==> config.mk <==
export PLATFORM = ihp-sg13g2
export DESIGN_NAME = irq_pri_ctrl
export DESIGN_NICKNAME = d
export VERILOG_FILES = /design/src/rtl/irq_pri_ctrl.sv
export SDC_FILE = /design/constraint.sdc
export NUM_CORES = 1
export LEC_CHECK = 0
export BUFFER_PORTS_ARGS = -buffer_cell sg13g2_buf_2
export CAP_MARGIN = 20
export CORE_MARGIN = 20
export CORE_UTILIZATION = 51
export DETAILED_ROUTE_END_ITERATION = 8
export PLACE_DENSITY_LB_ADDON = 0.12
export SLEW_MARGIN = 25
export SYNTH_ARGS = -nofsm -noshare
export SYNTH_HDL_FRONTEND = slang
export SYNTH_SLANG_ARGS = --single-unit
==> constraint.sdc <==
create_clock -name clk -period 1.2 [get_ports clk]
set_input_delay 0.12 -clock clk [delete_from_list [all_inputs] [get_ports clk]]
set_output_delay 0.12 -clock clk [all_outputs]
set_load 0.1 [all_outputs]
==> src/rtl/irq_pri_ctrl.sv <==
// 8-line edge-captured interrupt controller: pending/overflow tracking, fixed priority (7 highest), valid/ack/EOI handshake.
// Latency: req rise -> pending after 2 clks -> irq_valid after 3; id held in PEND until irq_ack, no new id until eoi.
module irq_pri_ctrl #(
    parameter int N_IRQ = 8,
    parameter int ID_W  = $clog2(N_IRQ)
) (
    input  logic             clk,
    input  logic             rst,
    input  logic [N_IRQ-1:0] req_in,
    input  logic [N_IRQ-1:0] mask,
    input  logic             irq_ack,
    input  logic             eoi,
    input  logic             ovf_clr,
    output logic             irq_valid,
    output logic [ID_W-1:0]  irq_id,
    output logic             in_service,
    output logic [N_IRQ-1:0] pending,
    output logic [N_IRQ-1:0] ovf
);

    typedef enum logic [1:0] {IDLE, PEND, INSERV} state_t;

    state_t           state_q;
    logic [N_IRQ-1:0] req_q, req_d;
    logic [N_IRQ-1:0] pend_q, pend_d;
    logic [N_IRQ-1:0] ovf_q, ovf_d;
    logic [N_IRQ-1:0] edge_w, clr_w, act_w, ovf_set;
    logic [ID_W-1:0]  id_q, sel;
    logic             valid_q, inserv_q;

    always_ff @(posedge clk or posedge rst) begin
        if (rst) begin
            req_q <= '0;
            req_d <= '0;
        end else begin
            req_q <= req_in;
            req_d <= req_q;
        end
    end

    assign edge_w = req_q & ~req_d;
    assign act_w  = pend_q & mask;

    always_comb begin
        clr_w = '0;
        if (state_q == PEND && irq_ack) clr_w[id_q] = 1'b1;
    end

    // A fresh edge beats the ack clear, so a re-raised line stays pending.
    assign ovf_set = edge_w & pend_q & ~clr_w;
    assign pend_d  = edge_w | (pend_q & ~clr_w);
    assign ovf_d   = ovf_set | (ovf_q & ~{N_IRQ{ovf_clr}});

    always_comb begin
        sel = '0;
        for (int i = 0; i < N_IRQ; i++) begin
            if (act_w[i]) sel = ID_W'(i);
        end
    end

    always_ff @(posedge clk or posedge rst) begin
        if (rst) begin
            pend_q <= '0;
            ovf_q  <= '0;
        end else begin
            pend_q <= pend_d;
            ovf_q  <= ovf_d;
        end
    end

    always_ff @(posedge clk or posedge rst) begin
        if (rst) begin
            state_q  <= IDLE;
            id_q     <= '0;
            valid_q  <= 1'b0;
            inserv_q <= 1'b0;
        end else begin
            case (state_q)
                IDLE: begin
                    if (|act_w) begin
                        id_q    <= sel;
                        valid_q <= 1'b1;
                        state_q <= PEND;
                    end
                end
                PEND: begin
                    if (irq_ack) begin
                        valid_q  <= 1'b0;
                        inserv_q <= 1'b1;
                        state_q  <= INSERV;
                    end
                end
                INSERV: begin
                    if (eoi) begin
                        inserv_q <= 1'b0;
                        state_q  <= IDLE;
                    end
                end
                default: begin
                    valid_q  <= 1'b0;
                    inserv_q <= 1'b0;
                    state_q  <= IDLE;
                end
            endcase
        end
    end

    assign irq_valid  = valid_q;
    assign irq_id     = id_q;
    assign in_service = inserv_q;
    assign pending    = pend_q;
    assign ovf        = ovf_q;

endmodule
==> results of run 1 <==
flip-flops by register name, summed over array words and instances, names as in the netlist:
signal and count:
irq_id 3, req_d 8, req_q 8, in_service 1
ovf 8, pending 8, irq_valid 1, state_q 2
worst paths after layout:
check / depth (start not counted) / startpoint / slack [ps] / end
max reg2reg: 3 / state_q[0] / 230 / pending[6]
max: 3 / state_q[0] / 230 / pending[6]
max in group asynchronous: 3 / rst / 680 / req_q[0]
min: 3 / eoi / 140 / state_q[1]
min reg2reg: 0 / req_q[7] / 210 / req_d[7]
min in group asynchronous: 2 / rst / 250 / pending[3]
cell families after synthesis:
kind of cell | synth area share
buffers and inverters | 0.00610
AOI/OAI and AO/OA | 0.121
DFF | 0.713
and+or+nand+nor | 0.146
muxes | 0.0136
layout make-up:
class,count,area [um^2]
repair buffers,55,546
flip-flops and latches,39,1910
fillers,232,1540
inverters,2,16.3
clock inverters,1,5.44
clock buffers,9,131
multi-input cells,79,751
cell usage after synthesis:
library cell / count / share of area
a21o_1: 3 / 0.014
a21oi_2: 1 / 0.0054
a221oi_1: 1 / 0.0054
a22oi_1: 6 / 0.024
and2_1: 3 / 0.010
and3_1: 1 / 0.0047
dfrbpq_1: 39 / 0.71
inv_1: 1 / 0.0020
inv_4: 1 / 0.0041
mux2_1: 2 / 0.014
nand2_1: 14 / 0.038
nand2b_1: 19 / 0.064
nand4_1: 1 / 0.0041
nor2_1: 2 / 0.0054
nor3_1: 1 / 0.0034
o21ai_1: 21 / 0.071
or2_1: 2 / 0.0068
or2_2: 1 / 0.0041
or3_2: 1 / 0.0054
power by group through the flow:
stage          clock (mW)  combinational [mW]  sequential (mW)
2_1_floorplan           0               0.310             2.86
3_3_place_gp            0                1.23             2.20
3_5_place_dp            0                1.24             2.22
4_1_cts             0.558                1.26             2.20
5_1_grt             0.601                1.32             2.23
6_report            0.546                1.25             2.20
stage by stage:
stage	total power, mW	hold slack, ps
floorplan	3.17	152
global placement	3.43	196
detailed placement	3.46	197
CTS	4.02	132
global route	4.15	120
finish	4.00	136
worst max-delay path, cell delays in order (launching register included):
cell and delay, ps:
dfrbpq_1 250, nand4_1 280, o21ai_1 220, nand2_1 90
layer usage:
metal	global-route usage	part of all wire	vias up
Metal1	-	-	575
Metal2	0.155	0.54	481
Metal3	0.0860	0.43	40
Metal4	0	0.033	2
Metal5	0	0.0010	-
==> impl_metrics.csv, run 1 <==
group,metric,value,unit
status,status,"completed",
logic_synthesis,ys_types,19,
power,power_density,1190,mW/mm^2
final_layout,final_cell_mix,"buf_2 (41), dfrbpq_1 (39), o21ai_1 (21), nand2b_1 (19), nand2_1 (14)",
grt,grt_pass1_vias,1135,
logic_synthesis,ys_warn_count,1,
cts,cts_tree,"built",
worst_setup_path,worstSetupPathType,"register to register",
drt,vias_per_cell,5.94,
power,pwr-share-comb,0.313,
drt,drtAntennaViolNets,0,
place,port_buffers,41,
grt,grt_max_degree,9,
final_layout,fin_area,0.00336,mm^2
place,dp_slack,262,ps
place,place_inst,167,
floorplanning,io_pins,42,
cts,cts-root-buf,"buf_4",
final_layout,num-nets-final,207,
sta,fin_ws,232,ps
cts,post-cts-setup-buffers,0,
floorplanning,start_util,0.547,
cts,ctsHoldBuffers,8,
floorplanning,std_cell_rows,18,
worst_setup_path,cp.required,1300,ps
logic_synthesis,syn_area_per_cell,22.3,um^2
cts,h-tree-depth,3,
worst_setup_path,cp-start-kind,"register",
cts,cts_buffers,9,
drt,avgRoutedWirePerCell,26.9,um
sta,fmax,1030,MHz
drt,dr.first_iter.drc_count,100,
drt,remaining_drc_errors,0,
final_layout,stdcell_count,185,
floorplanning,core,0.00490,mm^2
sta,rsz0062_at_grt,"false",
final_layout,diodes,0,
sta,slew_viol_final,0,
logic_synthesis,synthCells,120,
final_layout,final_common_cell,"buf_2",
worst_hold_path,hold_path.class,"input pin to register",
grt,grt_first_pass_wirelength,7510,um
sta,min_period,968,ps
sta,skew,3.08,ps
cts,clock_path_buffers,2,
logic_synthesis,ys_ff_latch,39,
cts,path_clk_slew,40,ps
drt,drt_first_pass_iters,4,
power,power_switching,1.36,mW
power,p_leak,119,nW
sta,drv_fanout,0,
power,p_int,2.64,mW
drt,wl_metal3,2140,um
sta,setup_tns,0,ps
place,gp_congestion,0.489,
final_layout,syn_to_final_growth,25.5,%
cts,ctsResizeCount,0,
drt,vias,1098,
grt,grt.overflow.total,0,
sta,finalCritPeriodShare,0.807,
floorplanning,die-width,112,um
sta,hold_viol,0,
run,cap_violations,0,
floorplanning,die-area,0.0126,mm^2
floorplanning,die_h,112,um
sta,setup_viol,0,
grt,antenna_found_initial,0,
worst_setup_path,cp_max_fo,7,
grt,grt_use_total,0.0579,
logic_synthesis,synth_area,0.00268,mm^2
drt,wl_metal4,165,um
logic_synthesis,synth_seq_area_share,0.713,
cts,clock-sinks,39,
power,switching_share,0.341,
sta,worst_pin_slew,263,ps
worst_setup_path,worst-endpoint-arrival,1060,ps
cts,clk_latency,220,ps
place,place_area,0.00309,mm^2
worst_setup_path,crit_path_end_kind,"register",
power,seq_power_share,0.551,
sta,relSlewSlack,0.895,
final_layout,utilization,0.686,
power,ir_drop,11.4,mV
floorplanning,tap_cells,0,
place,dp_hpwl,3900,um
drt,routed_wl,4980,um
drt,metal2_length,2670,um
power,p_clk_frac,0.137,
final_layout,drive_above_1_share,0.292,
logic_synthesis,synth_fp_nets,141,
Power figures use the tool's default switching activity.
==> run 2: changes to the inputs <==
Settings changed: ABC_AREA set to 1, CORE_UTILIZATION 51 to 47.
Clock period 1.2 ns to 0.81 ns, I/O delays scaled along.
==> impl_metrics.csv, run 2 <==
group,metric,value,unit
status,status,"finished with violations",
status,violations,"negative setup slack",
worst_setup_path,cp_max_fo,8,
worst_setup_path,worstSetupPathType,"register to register",
sta,skew,5.67,ps
logic_synthesis,netlist_top_cells_count,"dfrbpq_1 (39), nand2_1 (25), o21ai_1 (19)",
logic_synthesis,syn_area_per_cell,19.9,um^2
floorplanning,die-area,0.0136,mm^2
place,place_area,0.00329,mm^2
worst_setup_path,r2r_cells,6,
grt,grt_util_metal2,0.134,
power,p_leak,136,nW
final_layout,diodes,0,
drt,routed_wl,5030,um
grt,grt.busiest_layer,"Metal2",
grt,grt_first_pass_wirelength,7690,um
worst_setup_path,worst-endpoint-arrival,920,ps
sta,min_period,813,ps
worst_setup_path,endpoint,"pending[2]",
logic_synthesis,synth_area,0.00277,mm^2
sta,finalCritPeriodShare,1.00,
sta,worst_pin_slew,219,ps
grt,metal3_usage,0.0849,
grt,grt.overflow.total,0,
drt,avgRoutedWirePerCell,22.9,um
cts,h-tree-depth,3,
worst_setup_path,reg2reg_to,"pending[2]",
sta,fmax,1230,MHz
logic_synthesis,synth_fp_nets,160,
drt,vias,1144,
power,ir_drop,8.35,mV
run,cap_violations,0,
floorplanning,start_util,0.506,
final_layout,syn_to_final_growth,32.4,%
worst_setup_path,crit_path_end_kind,"register",
place,port_buffers,41,
grt,grt_use_metal4,0,
cts,cts_buffers,9,
sta,hold_viol,0,
cts,path_clk_slew,40,ps
grt,grt_pass1_vias,1207,
worst_setup_path,reg2reg_setup_slack,-3,ps
floorplanning,std_cell_rows,19,
final_layout,utilization,0.670,
logic_synthesis,synth_top_area_share,0.689,
floorplanning,core,0.00548,mm^2
sta,rsz0062_at_grt,"true",
cts,clk_latency,230,ps
logic_synthesis,synth_top_area_cell,"dfrbpq_1",
cts,cts_tree,"built",
final_layout,final_cell_mix,"buf_2 (40), dfrbpq_1 (27), nand2_1 (24), o21ai_1 (19), buf_1 (17)",
final_layout,fin_area,0.00367,mm^2
power,power_density,1750,mW/mm^2
place,dp_hpwl,3760,um
floorplanning,die_h,117,um
logic_synthesis,synthCells,139,
cts,clock_path_buffers,2,
drt,remaining_drc_errors,0,
final_layout,final_common_cell,"buf_2",
sta,drv_fanout,0,
place,place_inst,190,
logic_synthesis,ys_types,15,
place,gp_congestion,0.515,
logic_synthesis,ys_ff_latch,39,
logic_synthesis,ys_warn_count,1,
grt,grt_use_total,0.0532,
worst_setup_path,reg2reg_from,"state_q[1]",
sta,slew_viol_final,0,
sta,setup_viol,1,
final_layout,num-nets-final,236,
final_layout,drive_above_1_share,0.405,
drt,drt_first_pass_iters,4,
drt,drtAntennaViolNets,0,
floorplanning,die-width,117,um
final_layout,nFillCells,281,
grt,grt_max_degree,9,
worst_setup_path,critPathLaunch,"state_q[1]",
grt,antenna_found_initial,0,
logic_synthesis,yosysMostFrequentCell,"dfrbpq_1",
sta,fin_ws,-2.86,ps
cts,clock-sinks,39,
power,total_power,6.41,mW
final_layout,stdcell_count,220,
worst_hold_path,hold_path.class,"input pin to register",
floorplanning,io_pins,42,
cts,cts-root-buf,"buf_4",
place,dp_slack,1.20,ps
worst_setup_path,cp-start-kind,"register",
logic_synthesis,synthTopCellsByArea,"dfrbpq_1 (69%), nand2_1 (6.5%), o21ai_1 (6.2%), nand2_2 (4.7%), nand2b_1 (3.3%)",
worst_setup_path,cp.required,920,ps
logic_synthesis,synth_seq_area_share,0.689,
logic_synthesis,ys.flop_type,"dfrbpq_1",
floorplanning,tap_cells,0,
drt,vias_per_cell,5.20,
drt,dr.first_iter.drc_count,34,
sta,relSlewSlack,0.913,
==> run 2: stage by stage <==
step                      hold WS (ps)  TNS [ps]
after floorplan                    113     -87.8
after global placement             172         0
after detailed placement           172         0
after CTS                         56.2         0
after global routing              64.4      -296
final                             66.2     -2.86
==> run 2: routing by layer <==
metal | routed length (um) | share of wire
Metal2 | 2830 | 0.56
Metal3 | 2170 | 0.43
Metal4 | 37 | 0.0074
Metal5 | 0 | 0
==> run 2: worst max-delay path, stage by stage, from the launching register on <==
cell and delay (ps):
dfrbpq_2 200, inv_4 30, and3_2 140, inv_4 50, buf_1 70, o21ai_1 130, nand2_1 80
==> run 2: area by class of cell <==
| class | instances | area, um^2 | share of cell area |
|---|---|---|---|
| timing repair buffer | 65 | 688 | 0.187 |
| multi-input combinational | 88 | 789 | 0.215 |
| clock inverter | 1 | 5.44 | 0.00148 |
| inverter | 12 | 81.6 | 0.0222 |
| sequential | 39 | 1930 | 0.526 |
| clock buffer | 15 | 174 | 0.0475 |
==> run 2: where the power goes <==
part	switching (mW)	internal, mW
sequential	0.213	3.09
clock	0.437	0.493
combinational	1.60	0.573
total	2.25	4.16
==> run 2: kinds of logic (layout without fill, tap and decap cells) <==
kind of cell | count (synthesis) | in the layout | synth area share
simple gates | 66 | 66 | 0.210
flops | 39 | 39 | 0.689
compound gates | 22 | 22 | 0.0733
buf+inv | 12 | 93 | 0.0275
==> run 2: worst min-delay path by stage <==
stage	endpoint	depth (start not counted)	slack, ps	from
6_report	state_q[1]	3	70	eoi
5_1_grt	state_q[1]	3	60	eoi
4_1_cts	state_q[1]	3	60	eoi
2_1_floorplan	req_q[0]	0	110	req_in[0]
3_5_place_dp	req_q[0]	1	170	req_in[0]
3_3_place_gp	req_q[1]	1	170	req_in[1]
==> run 2: what timing repair did <==
item | 4_1_cts | 5_1_grt
setup buffers | 0 | 6
gates resized for setup | 0 | 5
hold buffers | 8 | 0
setup endpoints to repair | 0 | 15
endpoints found under the hold margin | 8 | 0
==> run 3: changes to the inputs <==
Settings changed: SETUP_SLACK_MARGIN set to 0.2.
==> impl_metrics.csv, run 3 (same netlist as run 2, synthesis figures left out) <==
group,metric,value,unit
sta,worst_pin_slew,209,ps
floorplanning,tap_cells,0,
cts,path_clk_slew,40,ps
grt,grt_first_pass_wirelength,8500,um
worst_setup_path,path_buf_inv,3,
power,p_clk_frac,0.122,
grt,grt.busiest_layer,"Metal2",
worst_setup_path,cp-start-kind,"register",
sta,fin_ws,-48.8,ps
final_layout,num-nets-final,259,
sta,fmax,1160,MHz
cts,cts-root-buf,"buf_4",
sta,drv_fanout,0,
sta,hold_viol,0,
grt,grt_use_metal4,0,
worst_setup_path,cp_max_fo,7,
grt,grt_use_total,0.0581,
cts,clk_latency,230,ps
floorplanning,core,0.00548,mm^2
power,p_int,5.27,mW
drt,drtAntennaViolNets,0,
cts,clock_path_buffers,2,
worst_setup_path,path_cells,"inv_4 -> and3_2 -> inv_4 -> buf_8 -> o21ai_1 -> nand2_1",
final_layout,final_common_cell,"buf_1",
worst_setup_path,cp.required,910,ps
worst_setup_path,crit_family,"simple AND/OR/NAND/NOR gates",
place,gp_congestion,0.524,
grt,antenna_found_initial,0,
drt,vias_per_cell,5.67,
power,switching_share,0.332,
grt,grt_max_degree,9,
cts,clock-sinks,39,
grt,grt_pass1_vias,1281,
status,violations,"negative setup slack",
floorplanning,std_cell_rows,19,
final_layout,fin_area,0.00466,mm^2
worst_setup_path,cp_common_cell,"inv_4",
worst_setup_path,slowest_stage,"dfrbpq_2",
worst_hold_path,hold_path.class,"input pin to register",
cts,h-tree-depth,3,
floorplanning,die_h,117,um
sta,rsz0062_at_grt,"true",
worst_setup_path,crit_path_end_kind,"register",
floorplanning,die-area,0.0136,mm^2
floorplanning,io_pins,42,
worst_setup_path,worstSetupPathType,"register to register",
grt,grt_util_metal2,0.154,
place,place_area,0.00327,mm^2
drt,vias,1378,
power,p_leak,112,nW
final_layout,drive_above_1_share,0.444,
run,cap_violations,0,
power,seq_power_share,0.435,
status,status,"finished with violations",
power,power_switching,2.62,mW
drt,avgRoutedWirePerCell,27.7,um
grt,grt.overflow.total,0,
final_layout,diodes,0,
power,pwr-share-comb,0.443,
sta,timing.hold.ws,64.3,ps
cts,cts_buffers,9,
place,dp_slack,15.7,ps
sta,min_period,859,ps
sta,slew_viol_final,0,
final_layout,final_cell_mix,"buf_1 (34), nand2_1 (22), dfrbpq_2 (22), buf_2 (22), o21ai_1 (19)",
sta,setup_viol,15,
final_layout,nFillCells,161,
place,port_buffers,41,
cts,cts_tree,"built",
grt,metal3_usage,0.0872,
power,total_power,7.89,mW
floorplanning,die-width,117,um
final_layout,syn_to_final_growth,67.9,%
place,dp_hpwl,3870,um
sta,skew,5.26,ps
final_layout,utilization,0.849,
drt,remaining_drc_errors,0,
sta,finalCritPeriodShare,1.06,
drt,dr.first_iter.drc_count,77,
sta,relSlewSlack,0.917,
power,ir_drop,11.1,mV
worst_setup_path,worst-endpoint-arrival,960,ps
drt,routed_wl,6740,um
drt,drt_first_pass_iters,4,
worst_setup_path,critPathMaxStageDelay,200,ps
floorplanning,start_util,0.506,
power,power_density,1690,mW/mm^2
-- run 3: layer usage --
metal | vias up | wire length, um
Metal1 | 690 | -
Metal2 | 640 | 4060
Metal3 | 46 | 2430
Metal5 | - | 15
Metal4 | 2 | 225
-- run 3: worst paths after layout --
kind	startpoint	endpoint	slack, ps	cells after the start
min in group asynchronous	rst	req_q[3]	230	3
worst max-delay path	state_q[1]	pending[1]	-50	6
worst min-delay path	eoi	state_q[1]	60	3
max in group asynchronous	rst	irq_valid	410	3
worst max register to register	state_q[1]	pending[1]	-50	6
worst min register to register	req_q[0]	req_d[0]	210	0
-- run 3: timing repair --
item / 4_1_cts / 5_1_grt
hold buffers: 8 / 0
gates cloned: 0 / 0
pin swaps: 9 / 5
hold endpoints to repair: 8 / 0
setup buffers: 19 / 8
setup endpoints to repair: 44 / 44
resized for setup: 64 / 32
-- run 3: power by group through the flow --
| stage | Combinational [mW] | Clock (mW) | Sequential, mW |
|---|---|---|---|
| 2_1_floorplan | 0.542 | 0 | 4.36 |
| 3_3_place_gp | 2.05 | 0 | 3.32 |
| 3_5_place_dp | 2.07 | 0 | 3.34 |
| 4_1_cts | 2.85 | 0.954 | 3.38 |
| 5_1_grt | 3.65 | 1.06 | 3.46 |
| 6_report | 3.50 | 0.959 | 3.43 |
-- run 3: cell type report --
type / count / area [um^2] / share of cell area
clock buffers: 15 / 174 / 0.0374
flip-flops and latches: 39 / 1950 / 0.419
clock inverters: 1 / 5.44 / 0.00117
inverters: 12 / 88.9 / 0.0191
repair buffers: 88 / 1630 / 0.351
multi-input cells: 88 / 804 / 0.173
-- run 3: metrics by stage --
stage,cells,TNS (ps)
3_3_place_gp,192,0
4_1_cts,235,0
2_1_floorplan,139,-87.1
5_1_grt,243,-1120
6_report,243,-330
3_5_place_dp,192,0
-- run 3: worst min-delay path: cells and delay by family --
| kind | cells | cell delay [ps] |
|---|---|---|
| and+or+nand+nor | 2 | 120 |
| buffers and inverters | 1 | 60 |
